--- src/rtl/uart_pkg.sv ---
// uart_pkg: definitions shared by the UART transmitter and receiver.
//   - transmitter and receiver state encodings
//   - even-parity helper (word is zero-extended to MAX_DATA_BITS)
//   - default bit period for the 12 MHz board clock at 9600 baud
package uart_pkg;

   localparam int DEFAULT_BAUD_DIV = 1250;  // 12 MHz / 9600 baud
   localparam int MAX_DATA_BITS    = 9;

   typedef enum logic [2:0] {
      TX_IDLE,
      TX_START,
      TX_DATA,
      TX_PARITY,
      TX_STOP
   } tx_state_e;

   // Receiver-side naming, kept here so both ends agree on frame phases.
   typedef enum logic [1:0] {
      RX_WAIT,
      RX_DATA,
      RX_PARITY,
      RX_STOP
   } rx_state_e;

   // Even parity: the bit that makes the total count of ones even.
   function automatic logic even_parity(input logic [MAX_DATA_BITS-1:0] word);
      return ^word;
   endfunction

endpackage

--- src/rtl/uart_baud_tick.sv ---
// uart_baud_tick: bit-period timer for the UART transmitter.
// Ports:
//   clk      in  clock
//   rst      in  synchronous active-high reset
//   clear    in  restart the bit period (count returns to 0 next cycle)
//   tick     out high in the last clock of each BAUD_DIV-clock bit period
//   pre_tick out high in the clock before tick, so the FSM can register
//                outputs that must be valid during the last clock
module uart_baud_tick #(
   parameter int BAUD_DIV = 434
) (
   input  logic clk,
   input  logic rst,
   input  logic clear,
   output logic tick,
   output logic pre_tick
);

   localparam logic [15:0] LAST_CNT = 16'(BAUD_DIV - 1);
   localparam logic [15:0] PRE_CNT  = 16'(BAUD_DIV - 2);

   logic [15:0] cnt_q, cnt_d;

   assign tick     = (cnt_q == LAST_CNT);
   assign pre_tick = (cnt_q == PRE_CNT);

   always_comb begin
      cnt_d = cnt_q + 16'd1;
      if (clear || tick) cnt_d = 16'd0;
   end

   always_ff @(posedge clk) begin
      if (rst) cnt_q <= 16'd0;
      else     cnt_q <= cnt_d;
   end

endmodule

--- src/rtl/uart_tx.sv ---
// uart_tx: UART transmitter. One word per valid/ready handshake, sent as
// start bit, LSB-first data, optional even parity, one stop bit, each bit
// BAUD_DIV clocks long.
// Ports:
//   clk     in  clock
//   rst     in  synchronous active-high reset
//   valid   in  data_in holds a word to send
//   data_in in  word to transmit (latched on accept)
//   ready   out word can be accepted this cycle (IDLE or final stop clock)
//   tx      out serial line, idle high, driven from a flop
//   done    out one-cycle pulse in the final clock of the stop bit
module uart_tx
   import uart_pkg::*;
#(
   parameter int BAUD_DIV      = 434,
   parameter int DATA_BITS     = 8,
   parameter int ENABLE_PARITY = 1
) (
   input  logic                 clk,
   input  logic                 rst,
   input  logic                 valid,
   input  logic [DATA_BITS-1:0] data_in,
   output logic                 ready,
   output logic                 tx,
   output logic                 done
);

   localparam int            BCW      = $clog2(DATA_BITS) + 1;
   localparam logic [BCW-1:0] LAST_BIT = BCW'(DATA_BITS - 1);

   tx_state_e            state_q;
   logic [DATA_BITS-1:0] shift_q;
   logic [BCW-1:0]       bit_cnt_q;
   logic                 par_q;
   logic                 tx_q;
   logic                 ready_q;
   logic                 done_q;

   logic accept;
   logic tick;
   logic pre_tick;
   logic baud_clear;
   logic data_par;

   assign accept   = valid && ready_q;
   assign data_par = even_parity(MAX_DATA_BITS'(data_in));

   // Hold the timer at zero while idle so every frame starts a fresh period.
   assign baud_clear = (state_q == TX_IDLE) || accept;

   uart_baud_tick #(
      .BAUD_DIV(BAUD_DIV)
   ) u_baud (
      .clk     (clk),
      .rst     (rst),
      .clear   (baud_clear),
      .tick    (tick),
      .pre_tick(pre_tick)
   );

   always_ff @(posedge clk) begin
      if (rst) begin
         state_q   <= TX_IDLE;
         shift_q   <= '0;
         bit_cnt_q <= '0;
         par_q     <= 1'b0;
         tx_q      <= 1'b1;
         ready_q   <= 1'b1;
         done_q    <= 1'b0;
      end else begin
         done_q <= 1'b0;
         case (state_q)
            TX_IDLE: begin
               if (accept) begin
                  shift_q <= data_in;
                  par_q   <= data_par;
                  tx_q    <= 1'b0;
                  ready_q <= 1'b0;
                  state_q <= TX_START;
               end
            end
            TX_START: begin
               if (tick) begin
                  tx_q      <= shift_q[0];
                  shift_q   <= shift_q >> 1;
                  bit_cnt_q <= '0;
                  state_q   <= TX_DATA;
               end
            end
            TX_DATA: begin
               // bit_cnt_q counts data bits already completed on the line
               if (tick) begin
                  if (bit_cnt_q == LAST_BIT) begin
                     if (ENABLE_PARITY != 0) begin
                        tx_q    <= par_q;
                        state_q <= TX_PARITY;
                     end else begin
                        tx_q    <= 1'b1;
                        state_q <= TX_STOP;
                     end
                  end else begin
                     tx_q      <= shift_q[0];
                     shift_q   <= shift_q >> 1;
                     bit_cnt_q <= bit_cnt_q + 1'b1;
                  end
               end
            end
            TX_PARITY: begin
               if (tick) begin
                  tx_q    <= 1'b1;
                  state_q <= TX_STOP;
               end
            end
            TX_STOP: begin
               // Raise ready/done one clock early so both are flops that
               // cover exactly the final stop clock.
               if (pre_tick) begin
                  ready_q <= 1'b1;
                  done_q  <= 1'b1;
               end
               if (tick) begin
                  if (accept) begin
                     // Back-to-back: next start bit with no idle gap.
                     shift_q <= data_in;
                     par_q   <= data_par;
                     tx_q    <= 1'b0;
                     ready_q <= 1'b0;
                     state_q <= TX_START;
                  end else begin
                     state_q <= TX_IDLE;
                  end
               end
            end
            default: begin
               state_q <= TX_IDLE;
               tx_q    <= 1'b1;
               ready_q <= 1'b1;
            end
         endcase
      end
   end

   assign tx    = tx_q;
   assign ready = ready_q;
   assign done  = done_q;

endmodule

--- config.mk ---
export PLATFORM = ihp-sg13g2
export DESIGN_NAME = uart_tx
export DESIGN_NICKNAME = d
export VERILOG_FILES = /design/src/rtl/uart_pkg.sv /design/src/rtl/uart_baud_tick.sv /design/src/rtl/uart_tx.sv
export SDC_FILE = /design/constraint.sdc
export NUM_CORES = 1
export LEC_CHECK = 0
export ABC_AREA = 1
export BUFFER_PORTS_ARGS = -buffer_cell sg13g2_buf_2
export CAP_MARGIN = 20
export CORE_MARGIN = 20
export CORE_UTILIZATION = 64
export CTS_CLUSTER_DIAMETER = 60
export DETAILED_ROUTE_END_ITERATION = 16
export PLACE_DENSITY = 0.88
export SYNTH_ARGS = -nofsm -noshare
export SYNTH_HDL_FRONTEND = slang
export SYNTH_SLANG_ARGS = --single-unit
--- constraint.sdc ---
create_clock -name clk -period 2 [get_ports clk]
set_input_delay 0.2 -clock clk [delete_from_list [all_inputs] [get_ports clk]]
set_output_delay 0.2 -clock clk [all_outputs]
set_load 0.03 [all_outputs]
--- ihp-sg13g2_excerpts/config.mk ---
# Excerpt of ihp-sg13g2/config.mk
# The design's config.mk overrides what is set with ?=.
export DONT_USE_CELLS += \
sg13g2_lgcp_1 \
sg13g2_sighold \
sg13g2_slgcp_1 \
sg13g2_dfrbp_2
export CORE_MARGIN ?= 17.5
export PLACE_DENSITY ?= 0.65
export MIN_ROUTING_LAYER    ?= Metal2
export MAX_ROUTING_LAYER    ?= Metal5
--- ihp-sg13g2_excerpts/tech.lef ---
# Excerpt of ihp-sg13g2/lef/sg13g2_tech.lef
LAYER Metal2
  TYPE ROUTING ;
  DIRECTION VERTICAL ;
  PITCH 0.48 ;
  WIDTH 0.20 ;
END Metal2
LAYER Metal3
  TYPE ROUTING ;
  DIRECTION HORIZONTAL ;
  PITCH 0.42 ;
  WIDTH 0.20 ;
END Metal3
LAYER Metal4
  TYPE ROUTING ;
  DIRECTION VERTICAL ;
  PITCH 0.48 ;
  WIDTH 0.20 ;
END Metal4
LAYER Metal5
  TYPE ROUTING ;
  DIRECTION HORIZONTAL ;
  PITCH 0.42 ;
  WIDTH 0.20 ;
END Metal5
# Excerpt of ihp-sg13g2/lef/sg13g2_stdcell.lef
SITE CoreSite
  CLASS CORE ;
  SIZE 0.48 BY 3.78 ;
END CoreSite
--- ihp-sg13g2_excerpts/setRC.tcl ---
# Excerpt of ihp-sg13g2/setRC.tcl
# Resistance in kohm and capacitance in pF, per um of wire. Final timing uses extracted values instead.
set_layer_rc -layer Metal2 -resistance 2.53519E-03 -capacitance 1.69121E-04
set_layer_rc -layer Metal3 -resistance 1.54329E-03 -capacitance 1.82832E-04
set_layer_rc -layer Metal4 -resistance 6.31424E-04 -capacitance 1.66454E-04
set_layer_rc -layer Metal5 -resistance 6.84051E-04 -capacitance 8.57431E-05
set_wire_rc -signal -resistance 2.07259E-03 -capacitance 1.73072E-04
set_wire_rc -clock -resistance 2.48603E-03 -capacitance 1.44812E-04
--- ihp-sg13g2_excerpts/cells.lib ---
/* An excerpt, not the whole library; the values are those that the flow read. Cells: for some kinds
   of gate, the type with the most total area after synthesis of run 1. It also covers part of the
   worst setup path after layout of run 1. Some of that path's arcs have their delay table, with
   only the index points near the path's slews and loads. Everything else is left out. */
/* ihp-sg13g2/lib/sg13g2_stdcell_typ_1p20V_25C.lib */
library (sg13g2_stdcell_typ_1p20V_25C) {
  delay_model : table_lookup;
  capacitive_load_unit (1,pf);
  leakage_power_unit : "1pW";
  time_unit : "1ns";
  voltage_unit : "1V";
  nom_temperature : 25;
  nom_voltage : 1.2;
  operating_conditions (sg13g2_stdcell_typ_1p20V_25C) {
    process : 1;
    temperature : 25;
    voltage : 1.2;
  }
  lu_table_template (TIMING_DELAY_7x7ds1) {
    variable_1 : input_net_transition;
    variable_2 : total_output_net_capacitance;
  }
  cell (sg13g2_a21oi_1) {
    area : 9.072;
    cell_leakage_power : 114.477;
    pin (Y) {
      direction : "output";
      function : "!((A1*A2)+B1)";
    }
    pin (A1) {
      direction : "input";
      capacitance : 0.00301392;
    }
    pin (A2) {
      direction : "input";
      capacitance : 0.00304949;
    }
    pin (B1) {
      direction : "input";
      capacitance : 0.00287829;
    }
  }
  cell (sg13g2_dfrbpq_1) {
    area : 48.9888;
    cell_leakage_power : 510.516;
    pin (Q) {
      direction : "output";
      function : "IQ";
      timing () {
        related_pin : "CLK";
        timing_sense : non_unate;
        timing_type : rising_edge;
        cell_rise (TIMING_DELAY_7x7ds1) {
          index_1 ("0.0186, 0.0966");
          index_2 ("0.001, 0.0234, 0.039");
          values ( \
            "0.156312, 0.221556, 0.264872", \
            "0.193883, 0.259702, 0.303134" \
          );
        }
      }
    }
    pin (CLK) {
      direction : "input";
      capacitance : 0.00276968;
    }
    pin (D) {
      direction : "input";
      capacitance : 0.00141962;
    }
    pin (RESET_B) {
      direction : "input";
      capacitance : 0.00508666;
    }
    ff (IQ,IQN) {
      clear : "RESET_B'";
      clocked_on : "CLK";
      next_state : "D";
    }
  }
  cell (sg13g2_inv_1) {
    area : 5.4432;
    cell_leakage_power : 63.0032;
    pin (Y) {
      direction : "output";
      function : "!(A)";
    }
    pin (A) {
      direction : "input";
      capacitance : 0.00286745;
    }
  }
  cell (sg13g2_nand2_1) {
    area : 7.2576;
    cell_leakage_power : 81.2456;
    pin (Y) {
      direction : "output";
      function : "!(A*B)";
    }
    pin (A) {
      direction : "input";
      capacitance : 0.00288593;
    }
    pin (B) {
      direction : "input";
      capacitance : 0.00297812;
    }
  }
  cell (sg13g2_nand2_2) {
    area : 10.8864;
    pin (Y) {
      direction : "output";
      function : "!(A*B)";
      timing () {
        related_pin : "A";
        timing_sense : negative_unate;
        timing_type : combinational;
        cell_fall (TIMING_DELAY_7x7ds1) {
          index_1 ("0.0966, 0.174, 0.3294");
          index_2 ("0.001, 0.0468, 0.078");
          values ( \
            "0.0486642, 0.169885, 0.237191", \
            "0.0604594, 0.205843, 0.277278", \
            "0.0763355, 0.262417, 0.345925" \
          );
        }
      }
    }
    pin (A) {
      direction : "input";
      capacitance : 0.00559162;
    }
    pin (B) {
      direction : "input";
      capacitance : 0.00571313;
    }
  }
  cell (sg13g2_nand2b_2) {
    area : 14.5152;
    pin (Y) {
      direction : "output";
      function : "!(!A_N*B)";
      timing () {
        related_pin : "B";
        timing_sense : negative_unate;
        timing_type : combinational;
        cell_rise (TIMING_DELAY_7x7ds1) {
          index_1 ("0.0186, 0.0966");
          index_2 ("0.001, 0.0468");
          values ( \
            "0.0202435, 0.0865096", \
            "0.0386663, 0.129232" \
          );
        }
      }
    }
    pin (A_N) {
      direction : "input";
      capacitance : 0.00219968;
    }
    pin (B) {
      direction : "input";
      capacitance : 0.00561566;
    }
  }
  cell (sg13g2_nand3_1) {
    area : 9.072;
    pin (Y) {
      direction : "output";
      function : "!(A*B*C)";
      timing () {
        related_pin : "A";
        timing_sense : negative_unate;
        timing_type : combinational;
        cell_fall (TIMING_DELAY_7x7ds1) {
          index_1 ("0.0966, 0.174");
          index_2 ("0.001, 0.0234");
          values ( \
            "0.0694206, 0.217081", \
            "0.0856332, 0.252329" \
          );
        }
      }
    }
    pin (A) {
      direction : "input";
      capacitance : 0.00287977;
    }
    pin (B) {
      direction : "input";
      capacitance : 0.00300949;
    }
    pin (C) {
      direction : "input";
      capacitance : 0.00297917;
    }
  }
  cell (sg13g2_nand4_1) {
    area : 10.8864;
    pin (Y) {
      direction : "output";
      function : "!(A*B*C*D)";
      timing () {
        related_pin : "A";
        timing_sense : negative_unate;
        timing_type : combinational;
        cell_fall (TIMING_DELAY_7x7ds1) {
          index_1 ("0.0966, 0.174");
          index_2 ("0.001, 0.0234");
          values ( \
            "0.0832838, 0.269501", \
            "0.101703, 0.302745" \
          );
        }
      }
    }
    pin (A) {
      direction : "input";
      capacitance : 0.00287103;
    }
    pin (B) {
      direction : "input";
      capacitance : 0.00301034;
    }
    pin (C) {
      direction : "input";
      capacitance : 0.00302907;
    }
    pin (D) {
      direction : "input";
      capacitance : 0.00299934;
    }
  }
  cell (sg13g2_nor2_1) {
    area : 7.2576;
    cell_leakage_power : 82.9235;
    pin (Y) {
      direction : "output";
      function : "!(A+B)";
    }
    pin (A) {
      direction : "input";
      capacitance : 0.00304068;
    }
    pin (B) {
      direction : "input";
      capacitance : 0.00291906;
    }
  }
  cell (sg13g2_nor2b_2) {
    area : 12.7008;
    pin (Y) {
      direction : "output";
      function : "!(A+!B_N)";
      timing () {
        related_pin : "B_N";
        timing_sense : positive_unate;
        timing_type : combinational;
        cell_rise (TIMING_DELAY_7x7ds1) {
          index_1 ("0.0186, 0.0966");
          index_2 ("0.001, 0.0468");
          values ( \
            "0.0785573, 0.213982", \
            "0.116584, 0.252127" \
          );
        }
      }
    }
    pin (A) {
      direction : "input";
      capacitance : 0.00567165;
    }
    pin (B_N) {
      direction : "input";
      capacitance : 0.00268047;
    }
  }
  cell (sg13g2_nor3_2) {
    area : 16.3296;
    pin (Y) {
      direction : "output";
      function : "!(A+B+C)";
      timing () {
        related_pin : "C";
        timing_sense : negative_unate;
        timing_type : combinational;
        cell_rise (TIMING_DELAY_7x7ds1) {
          index_1 ("0.0186, 0.0966, 0.174, 0.3294, 0.6408");
          index_2 ("0.001, 0.0468");
          values ( \
            "0.0462979, 0.253526", \
            "0.0695274, 0.282839", \
            "0.0837911, 0.313448", \
            "0.103388, 0.372808", \
            "0.131708, 0.469908" \
          );
        }
      }
    }
    pin (A) {
      direction : "input";
      capacitance : 0.00575969;
    }
    pin (B) {
      direction : "input";
      capacitance : 0.0057518;
    }
    pin (C) {
      direction : "input";
      capacitance : 0.00557185;
    }
  }
}
==> The excerpt's cells in the synthesized netlist of run 1 <==
{ "synth_cell_usage": {"columns": ["cell_type", "count", "area_um2"], "rows": [
  ["dfrbpq_1", 35, 1714.6],
  ["nor2_1", 36, 261.3],
  ["a21oi_1", 25, 226.8],
  ["nand2_1", 19, 137.9],
  ["inv_1", 25, 136.1],
  ["nor3_2", 3, 49.0],
  ["nand3_1", 4, 36.3],
  ["nand4_1", 3, 32.7],
  ["nand2_2", 2, 21.8],
  ["nand2b_2", 1, 14.5],
  ["nor2b_2", 1, 12.7],
  ["other types (16)", 71, 700.3],
  ["all cells", 225, 3343.9]
]} }

==> Worst setup path after layout of run 1, arc by arc <==
With extracted wires. A load is pins plus wire; the timer also models wire resistance, so a delay can differ from the table's value at that load.
{ "layout_launch": {"path_type": "reg2reg", "launch_clk_at_ns": 0.2173} }
{ "layout_arcs": {"columns": ["cell_type", "arc", "edges", "wire_delay_in_ns", "input_transition_ns", "fanout", "output_load_pF", "arc_delay_ns"], "rows": [
  ["dfrbpq_1", "CLK to Q", "rise to rise", 0.0000, 0.0378, 5, 0.0238, 0.2318],
  ["nand2_2", "A to Y", "rise to fall", 0.0003, 0.1025, 3, 0.0127, 0.0810],
  ["nor3_2", "C to Y", "fall to rise", 0.0001, 0.0610, 4, 0.0176, 0.1350],
  ["nand4_1", "A to Y", "rise to fall", 0.0001, 0.1435, 3, 0.0135, 0.2030],
  ["nor3_2", "C to Y", "fall to rise", 0.0002, 0.1878, 4, 0.0153, 0.1582],
  ["nand3_1", "A to Y", "rise to fall", 0.0001, 0.1460, 3, 0.0137, 0.1701],
  ["nor3_2", "C to Y", "fall to rise", 0.0001, 0.1474, 4, 0.0236, 0.1893],
  ["nand2_2", "A to Y", "rise to fall", 0.0004, 0.1883, 2, 0.0118, 0.0969],
  ["nand2b_2", "B to Y", "fall to rise", 0.0001, 0.0714, 1, 0.0031, 0.0365],
  ["nor2b_2", "B_N to Y", "rise to rise", 0.0000, 0.0271, 1, 0.0021, 0.0859]
]} }
{ "layout_capture": {"arrival_ns": 1.6067, "required_ns": 2.1076, "slack_ns": 0.5009} }

==> results of run 1 <==
-- sequential cells by signal (all words and copies together) (netlist names) --
signal	cells
bit_cnt_q	4
done	1
shift_q	8
u_baud.cnt_q	16
state_q	3
par_q	1
ready	1
tx	1
-- metal layers --
metal	vias to the layer above	global-route usage, %
Metal4	2	0.311
Metal2	675	16.5
Metal1	856	-
Metal5	-	0
Metal3	45	9.64
-- cell type report --
class                   instances  area, µm²
clock buffers                   9        131
clock inverters                 5       27.2
fillers                       225       1020
inverters                      27        151
multi-input cells             158       1440
flip-flops and latches         35       1710
tie cells                      35        254
repair buffers                 19        161
-- power by group --
group          switching [mW]  internal (mW)  total (mW)
Clock                   0.168          0.172       0.340
Sequential             0.0649           1.14        1.21
Combinational           0.368          0.206       0.575
-- per-stage QoR --
stage	utilization (%)	area, µm²	instances	hold WS [ps]
floorplan	-	3590	259	253
global placement	76.0	3720	274	272
detailed placement	76.0	3720	274	296
CTS	79.2	3880	288	160
global route	79.2	3880	288	157
finish	79.2	3880	288	165
-- worst max-delay path, delay by kind of cell (launching register included) --
kind             cells  cell delay [ps]
flip-flops           1              230
AND/OR/NAND/NOR      9             1160
-- worst paths after layout --
path / slack, ps / endpoint / depth (start not counted) / start
worst max-delay path: 500 / u_baud.cnt_q[15] / 9 / u_baud.cnt_q[0]
worst min-delay path: 160 / par_q / 2 / rst
worst max register to register: 500 / u_baud.cnt_q[15] / 9 / u_baud.cnt_q[0]
worst min register to register: 300 / bit_cnt_q[3] / 2 / bit_cnt_q[3]
-- logic make-up (layout without fill, tap and decap cells) --
logic type / after synthesis / count (layout) / share of synthesized area, %
simple gates: 107 / 107 / 27.6
compound gates: 43 / 43 / 12.0
flops: 35 / 35 / 51.3
buf+inv: 31 / 60 / 5.43
xor+xnor: 8 / 8 / 3.47
other cells: 1 / 35 / 0.217
-- cells in the final DEF (no fill, tap or decap), types with 2 or more instances in the layout --
master / count
nand2_2: 2
nand4_1: 3
nor2b_1: 10
dfrbpq_1: 35
nor4_1: 3
nor2_1: 36
xnor2_1: 8
nor3_1: 19
nand3_1: 4
nand2b_1: 3
buf_1: 6
o21ai_1: 15
a21oi_1: 25
inv_1: 30
buf_4: 9
nor3_2: 3
nand2_1: 19
buf_2: 13
inv_2: 2
tiehi: 35
==> run_results.csv, run 1 <==
group,metric,value,unit
status,status,"completed",
clock_tree,clkTransAtPathRegs,40,ps
drt,routed_wl,5240,µm
drt,maxUsedRoutingLayer,"Metal5",
global_routing,grt_pass1_vias,1586,
power,total_power,2.12,mW
synthesis,yosysWarnings,1,
worst_hold_path,hp-class,"input port to flip-flop",
synthesis,synth_seq_area_share,51.3,%
setup_path,crit_type,"flip-flop to flip-flop",
power,ir_drop,6.85,mV
sta,fin_skew,6.83,ps
layout,drive_gt1_share,10.8,%
clock_tree,clk_latency,220,ps
synthesis,synth_seq_cells,35,
setup_path,worstSetupStartpointType,"flip-flop",
drt,routedWlPerCell,18.2,µm
sta,drv_fanout,0,
setup_path,cpMostUsedCell,"nor3_2",
clock_tree,cts_tree,"done",
clock_tree,root_buffer,"buf_4",
clock_tree,numCtsBuffers,9,
power,powerDensity,547,nW/µm²
sta,period_minus_slack,1500,ps
floorplanning,die-area,12600,µm²
global_routing,antenna_found_initial,0,
setup_path,path_max_fanout,5,
synthesis,synth_area_leaders,"dfrbpq_1 (51%), nor2_1 (7.8%), a21oi_1 (6.8%)",
drt,route.metal3.wl,2100,µm
synthesis,yosys.area.top_type,"dfrbpq_1",
sta,rsz0062_at_grt,"no",
global_routing,grt_start_max_net_pins,9,
synthesis,yosysMostFrequentCell,"nor2_1",
global_routing,overflow,0,
synthesis,yosys.area.top_type_share,51.3,%
sta,setup_ws,501,ps
synthesis,syn_avg_cell_area,14.9,µm²
placement,dp_slack,516,ps
setup_path,worst_ep_arrival_time,1610,ps
layout,n_antenna_cell,0,
floorplanning,taps,0,
placement,dp_hpwl,3830,µm
layout,syn_to_final_growth,16.0,%
synthesis,synth_area,3340,µm²
setup_path,crit_path_max_incr_delay,230,ps
drt,drtPass1Iterations,4,
drt,wl_metal2,2890,µm
placement,io_buffers,13,
drt,drc,0,
floorplanning,die_h,112,µm
setup_path,crit_required,2110,ps
floorplanning,rows,18,
synthesis,ys.flop_type,"dfrbpq_1",
setup_path,crit_chain,"nand2_2, nor3_2, nand4_1, nor3_2, nand3_1, nor3_2, nand2_2, nand2b_2, nor2b_2",
floorplanning,ios,14,
run,cap_violations,0,
clock_tree,clock_path_buffers,2,
floorplanning,core_area,4900,µm²
drt,ant_nets,0,
synthesis,ys_types,27,
layout,final_nets,296,
clock_tree,cts_sinks,35,
sta,setup_viol,0,
setup_path,cp_slowest_cell,"dfrbpq_1",
sta,setup-tns-final,0,ps
sta,fmax,667,MHz
drt,num_vias,1578,
global_routing,grt_pass1_wl,8830,µm
clock_tree,cts_setup_buffers,0,
setup_path,critical_path.endpoint_type,"flip-flop",
drt,vias_per_cell,5.48,
clock_tree,cts_htree_levels,3,
sta,hold_violations,0,
sta,relSlewSlack,90.2,%
drt,wl_metal4,243,µm
drt,first_iter_violations,77,
sta,report.final.slew_viol_count,0,
global_routing,grtUsageTotal,6.38,%
synthesis,synthTopCellsByCount,"nor2_1 (36), dfrbpq_1 (35), a21oi_1 (25), inv_1 (25)",
sta,tightest_slew,246,ps
placement,gp_congestion,0.474,
synthesis,netlist_instances,225,
floorplanning,initial_core_util,68.3,%
power,power_leakage,79.0,nW
floorplanning,die_width,112,µm
clock_tree,hold_buffers,0,
clock_tree,cts_resized,0,
sta,period_share,75.0,%
Power figures use the tool's default switching activity.
==> run 2: changes to the inputs <==
CORE_ASPECT_RATIO = 1.4   (was unset)
CORE_UTILIZATION = 53   (was 64)
PLACE_DENSITY = 0.78   (was 0.88)
clock period = 1.25 ns   (was 2 ns; I/O delays follow)
==> run_results.csv, run 2 (synthesized netlist as in run 1, its figures left out) <==
group,metric,value,unit
clock_tree,clkTransAtPathRegs,40,ps
drt,routedWlPerCell,17.4,µm
floorplanning,die_h,134,µm
power,netSwitchingPower,1.04,mW
drt,ant_nets,0,
clock_tree,root_buffer,"buf_4",
power,power_leakage,130,nW
global_routing,grt_pass1_wl,8720,µm
sta,hold_violations,0,
power,p_comb_share,33.1,%
floorplanning,die_width,107,µm
floorplanning,taps,0,
layout,fillers,298,
floorplanning,rows,24,
sta,period_share,103,%
layout,drive_gt1_share,20.2,%
layout,syn_to_final_growth,27.5,%
drt,num_vias,1685,
clock_tree,cts_tree,"done",
layout,n_antenna_cell,0,
setup_path,crit_required,1360,ps
sta,holdWs,106,ps
setup_path,worstSetupStartpointType,"flip-flop",
drt,drtPass1Iterations,6,
layout,regArea,1720,µm²
layout,fin_area,4260,µm²
floorplanning,die-area,14400,µm²
global_routing,grt_pass1_vias,1572,
floorplanning,core_area,6050,µm²
sta,report.final.slew_viol_count,0,
setup_path,worst_ep_arrival_time,1390,ps
sta,rsz0062_at_grt,"yes",
global_routing,antenna_found_initial,0,
sta,fin_skew,4.48,ps
power,clock_power_share,14.6,%
floorplanning,ios,14,
layout,fin_util,70.4,%
setup_path,crit_type,"flip-flop to flip-flop",
global_routing,grt_start_max_net_pins,9,
setup_path,critical_path.endpoint_type,"flip-flop",
power,powerDensity,858,nW/µm²
placement,dp_slack,-35.6,ps
drt,routed_wl,5510,µm
placement,gp_congestion,0.453,
layout,multi_input_area,1530,µm²
layout,largest_register_ffs,16,
drt,first_iter_violations,98,
placement,dp_hpwl,4040,µm
clock_tree,numCtsBuffers,9,
sta,fmax,779,MHz
power,ir_drop,5.66,mV
sta,setup_viol,1,
clock_tree,clock_path_buffers,2,
layout,final_cell_mix,"tiehi (35), nor2_1 (31), dfrbpq_1 (30), buf_1 (30), inv_1 (27)",
clock_tree,cts_sinks,35,
run,cap_violations,0,
worst_hold_path,hp-class,"input port to flip-flop",
drt,vias_per_cell,5.32,
global_routing,grtUsageTotal,5.63,%
clock_tree,cts_htree_levels,3,
sta,tightest_slew,188,ps
clock_tree,clk_latency,230,ps
status,status,"complete, but fails checks",
placement,io_buffers,13,
setup_path,path_max_fanout,4,
sta,setup_ws,-34.0,ps
setup_path,cpMostUsedCell,"nor3_2",
sta,relSlewSlack,92.5,%
setup_path,crit_path_max_incr_delay,200,ps
power,power_frac_seq,52.3,%
drt,drc,0,
power,total_power,3.66,mW
power,swShare,28.5,%
power,p_int,2.62,mW
layout,reg_top3,"u_baud.cnt_q x16, shift_q x8, bit_cnt_q x4",
global_routing,overflow,0,
setup_path,cp_slowest_cell,"dfrbpq_1",
sta,drv_fanout,0,
placement,dpl-instance-area,3890,µm²
layout,regMostFlops,"u_baud.cnt_q",
floorplanning,initial_core_util,55.2,%
sta,period_minus_slack,1280,ps
layout,final_common_cell,"tiehi",
setup_path,crit_chain,"inv_2, nor3_2, nand4_1, nor3_2, nand3_1, nor3_2, nand2_2, nand2b_2, nor2b_2",
status,failed_checks,"negative setup slack",
layout,final_nets,325,
-- run 2: changes by cell type in the layout (fill, tap and decap cells not counted), moves of 3 or more --
cell      before  now
buf_8          0    3
nor2_2         0    5
nand2_1       19   11
buf_1          6   30
nor2_1        36   31
inv_1         30   27
dfrbpq_2       0    5
dfrbpq_1      35   30
nand2_2        2   10
-- run 2: layout make-up --
cell class	instances	share of cell area, %
repair buffers	48	10.1
multi-input cells	158	36.0
clock inverters	5	0.638
inverters	27	3.83
tie cells	35	5.96
clock buffers	9	3.06
flip-flops and latches	35	40.4
-- run 2: power groups by stage --
stage / clock network, mW / registers (mW) / logic [mW]
after detailed placement: 0 / 1.93 / 1.07
after CTS: 0.548 / 1.91 / 1.10
after global placement: 0 / 1.92 / 1.04
after floorplan: 0 / 1.94 / 0.680
after global routing: 0.590 / 1.94 / 1.33
final: 0.533 / 1.92 / 1.21
-- run 2: per-stage QoR --
step	cells	TNS, ps
floorplan	259	-29.8
finish	317	-34.0
global placement	293	-7.16
global route	317	-1300
CTS	309	0
detailed placement	293	-66.1
-- run 2: path summary, 6_finish.rpt --
check / from / cells past startpoint / endpoint / slack, ps
worst max-delay path: u_baud.cnt_q[3] / 9 / u_baud.cnt_q[15] / -30
worst min-delay path: rst / 2 / shift_q[7] / 110
worst max register to register: u_baud.cnt_q[3] / 9 / u_baud.cnt_q[15] / -30
worst min register to register: bit_cnt_q[3] / 2 / bit_cnt_q[3] / 280
-- run 2: what timing repair did --
action	in CTS	in global routing
setup buffers	2	9
setup endpoints to repair	13	32
hold buffers	0	0
gates resized for setup	5	29
pin swaps	3	11
hold endpoints to repair	0	0
gates cloned	0	0
-- run 2: critical path: cells and delay by family (launching register included) --
family	cells	cell delay (ps)
buf+inv	1	40
simple gates	8	930
flops	1	200
-- run 2: layer usage --
layer	up-vias	track usage (%)	routed length (µm)
Metal5	-	0	0
Metal4	0	0	186
Metal3	42	7.11	2000
Metal2	726	16.5	3330
Metal1	917	-	-
==> run 3: changes to the inputs <==
PLACE_DENSITY = 0.87   (was 0.78)
==> run_results.csv, run 3 (synthesized netlist as in run 1, its figures left out) <==
group,metric,value,unit
status,status,"complete, but fails checks",
status,failed_checks,"negative setup slack",
sta,rsz0062_at_grt,"yes",
setup_path,crit_chain,"inv_4, nand4_1, buf_1, nor4_2, nand2_2, buf_8, nand2_2, nand2_2, buf_1, o21ai_1, a21oi_1",
sta,report.final.slew_viol_count,0,
sta,period_minus_slack,1410,ps
setup_path,cp_slowest_cell,"dfrbpq_2",
global_routing,grt_util_metal4,0,%
sta,setup_ws,-156,ps
placement,io_buffers,13,
layout,final_common_cell,"buf_1",
placement,gp_congestion,0.453,
layout,syn_to_final_growth,28.7,%
layout,largest_register_ffs,16,
setup_path,worstSetupStartpointType,"flip-flop",
clock_tree,cts_sinks,35,
worst_hold_path,hp-class,"input port to flip-flop",
drt,drtPass1Iterations,4,
setup_path,timing.critical_path.buf_inv,4,
sta,hold_violations,0,
setup_path,crit_type,"flip-flop to flip-flop",
setup_path,critical_path.endpoint_type,"flip-flop",
clock_tree,root_buffer,"buf_4",
clock_tree,numCtsBuffers,9,
layout,fillers,261,
sta,fin_skew,6.46,ps
layout,final_nets,334,
drt,ant_nets,0,
setup_path,cp.depth,11,
drt,first_iter_violations,162,
sta,drv_fanout,0,
placement,dp_hpwl,4240,µm
global_routing,grt_pass1_wl,9040,µm
sta,setup-tns-final,-1820,ps
layout,n_antenna_cell,0,
power,ir_drop,9.49,mV
sta,relSlewSlack,93.0,%
setup_path,crit_path_max_incr_delay,200,ps
power,power_leakage,136,nW
placement,dpl-instance-area,3880,µm²
floorplanning,core_area,6050,µm²
layout,final_cells,326,
global_routing,antenna_found_initial,0,
layout,drive_gt1_share,16.6,%
drt,vias_per_cell,5.62,
setup_path,path_max_fanout,4,
floorplanning,die_h,134,µm
clock_tree,clock_path_buffers,2,
floorplanning,initial_core_util,55.2,%
drt,drc,0,
sta,setup_viol,32,
global_routing,gr-usage-metal3,7.48,%
floorplanning,taps,0,
sta,holdWs,112,ps
sta,fmax,711,MHz
drt,routed_wl,6180,µm
global_routing,grt_start_max_net_pins,9,
global_routing,top_usage_layer,"Metal2",
global_routing,grtUsageTotal,5.77,%
placement,dp.cells,295,
drt,route.metal3.wl,2100,µm
layout,reg_top3,"u_baud.cnt_q x16, shift_q x8, bit_cnt_q x4",
floorplanning,ios,14,
power,powerDensity,866,nW/µm²
floorplanning,die-area,14400,µm²
clock_tree,clkTransAtPathRegs,40,ps
placement,dp_slack,-46.9,ps
drt,num_vias,1832,
drt,wl_metal2,3510,µm
setup_path,cpMostUsedCell,"nand2_2",
floorplanning,die_width,107,µm
global_routing,metal2_usage,16.7,%
setup_path,crit_required,1360,ps
worst_hold_path,holdPathStages,2,
clock_tree,cts_htree_levels,3,
sta,tightest_slew,177,ps
layout,fin_area,4300,µm²
layout,regMostFlops,"u_baud.cnt_q",
power,total_power,3.73,mW
floorplanning,rows,24,
sta,period_share,112,%
run,cap_violations,0,
clock_tree,clk_latency,220,ps
global_routing,overflow,0,
global_routing,grt_pass1_vias,1608,
drt,routedWlPerCell,19.0,µm
clock_tree,cts_tree,"done",
setup_path,crit_family,"simple AND/OR/NAND/NOR gates",
setup_path,worst_ep_arrival_time,1510,ps
layout,final_cell_mix,"buf_1 (37), nor2_1 (35), tiehi (35)",
setup_path,worstRegToRegCells,11,
drt,wl_metal4,575,µm
layout,fin_util,71.1,%
==> run 3: cell types whose count changed in the layout (fill, tap and decap cells not counted), sizes merged <==
cell	change
buf	+9
==> run 3: layout make-up <==
| cell class | count | area, µm² | share of cell area [%] |
|---|---|---|---|
| tie | 35 | 254 | 5.90 |
| clock buffer | 9 | 131 | 3.04 |
| sequential | 35 | 1720 | 40.0 |
| inverter | 27 | 161 | 3.75 |
| clock inverter | 5 | 27.2 | 0.632 |
| multi-input combinational | 158 | 1500 | 34.9 |
| timing repair buffer | 57 | 508 | 11.8 |
==> run 3: per-layer routing <==
metal	share of wire, %	up-vias
Metal1	-	936
Metal4	9.3	0
Metal2	57	798
Metal3	34	98
Metal5	0	-
==> run 3: repair_timing <==
action,in CTS,in global routing
hold buffers,0,0
pin swaps,0,12
setup buffers,0,17
cloned,0,0
gates resized for setup,3,24
setup endpoints to repair,12,30
==> run 3: final timing paths <==
check	start	endpoint	slack [ps]
max	u_baud.cnt_q[2]	state_q[2]	-160
min	rst	done	110
max reg2reg	u_baud.cnt_q[2]	state_q[2]	-160
min reg2reg	bit_cnt_q[3]	bit_cnt_q[3]	270
==> run 3: report_power, final <==
part	total, mW	switching, mW	internal (mW)
Sequential	1.92	0.0900	1.83
Clock	0.539	0.263	0.275
Combinational	1.27	0.734	0.538
Total	3.73	1.09	2.64
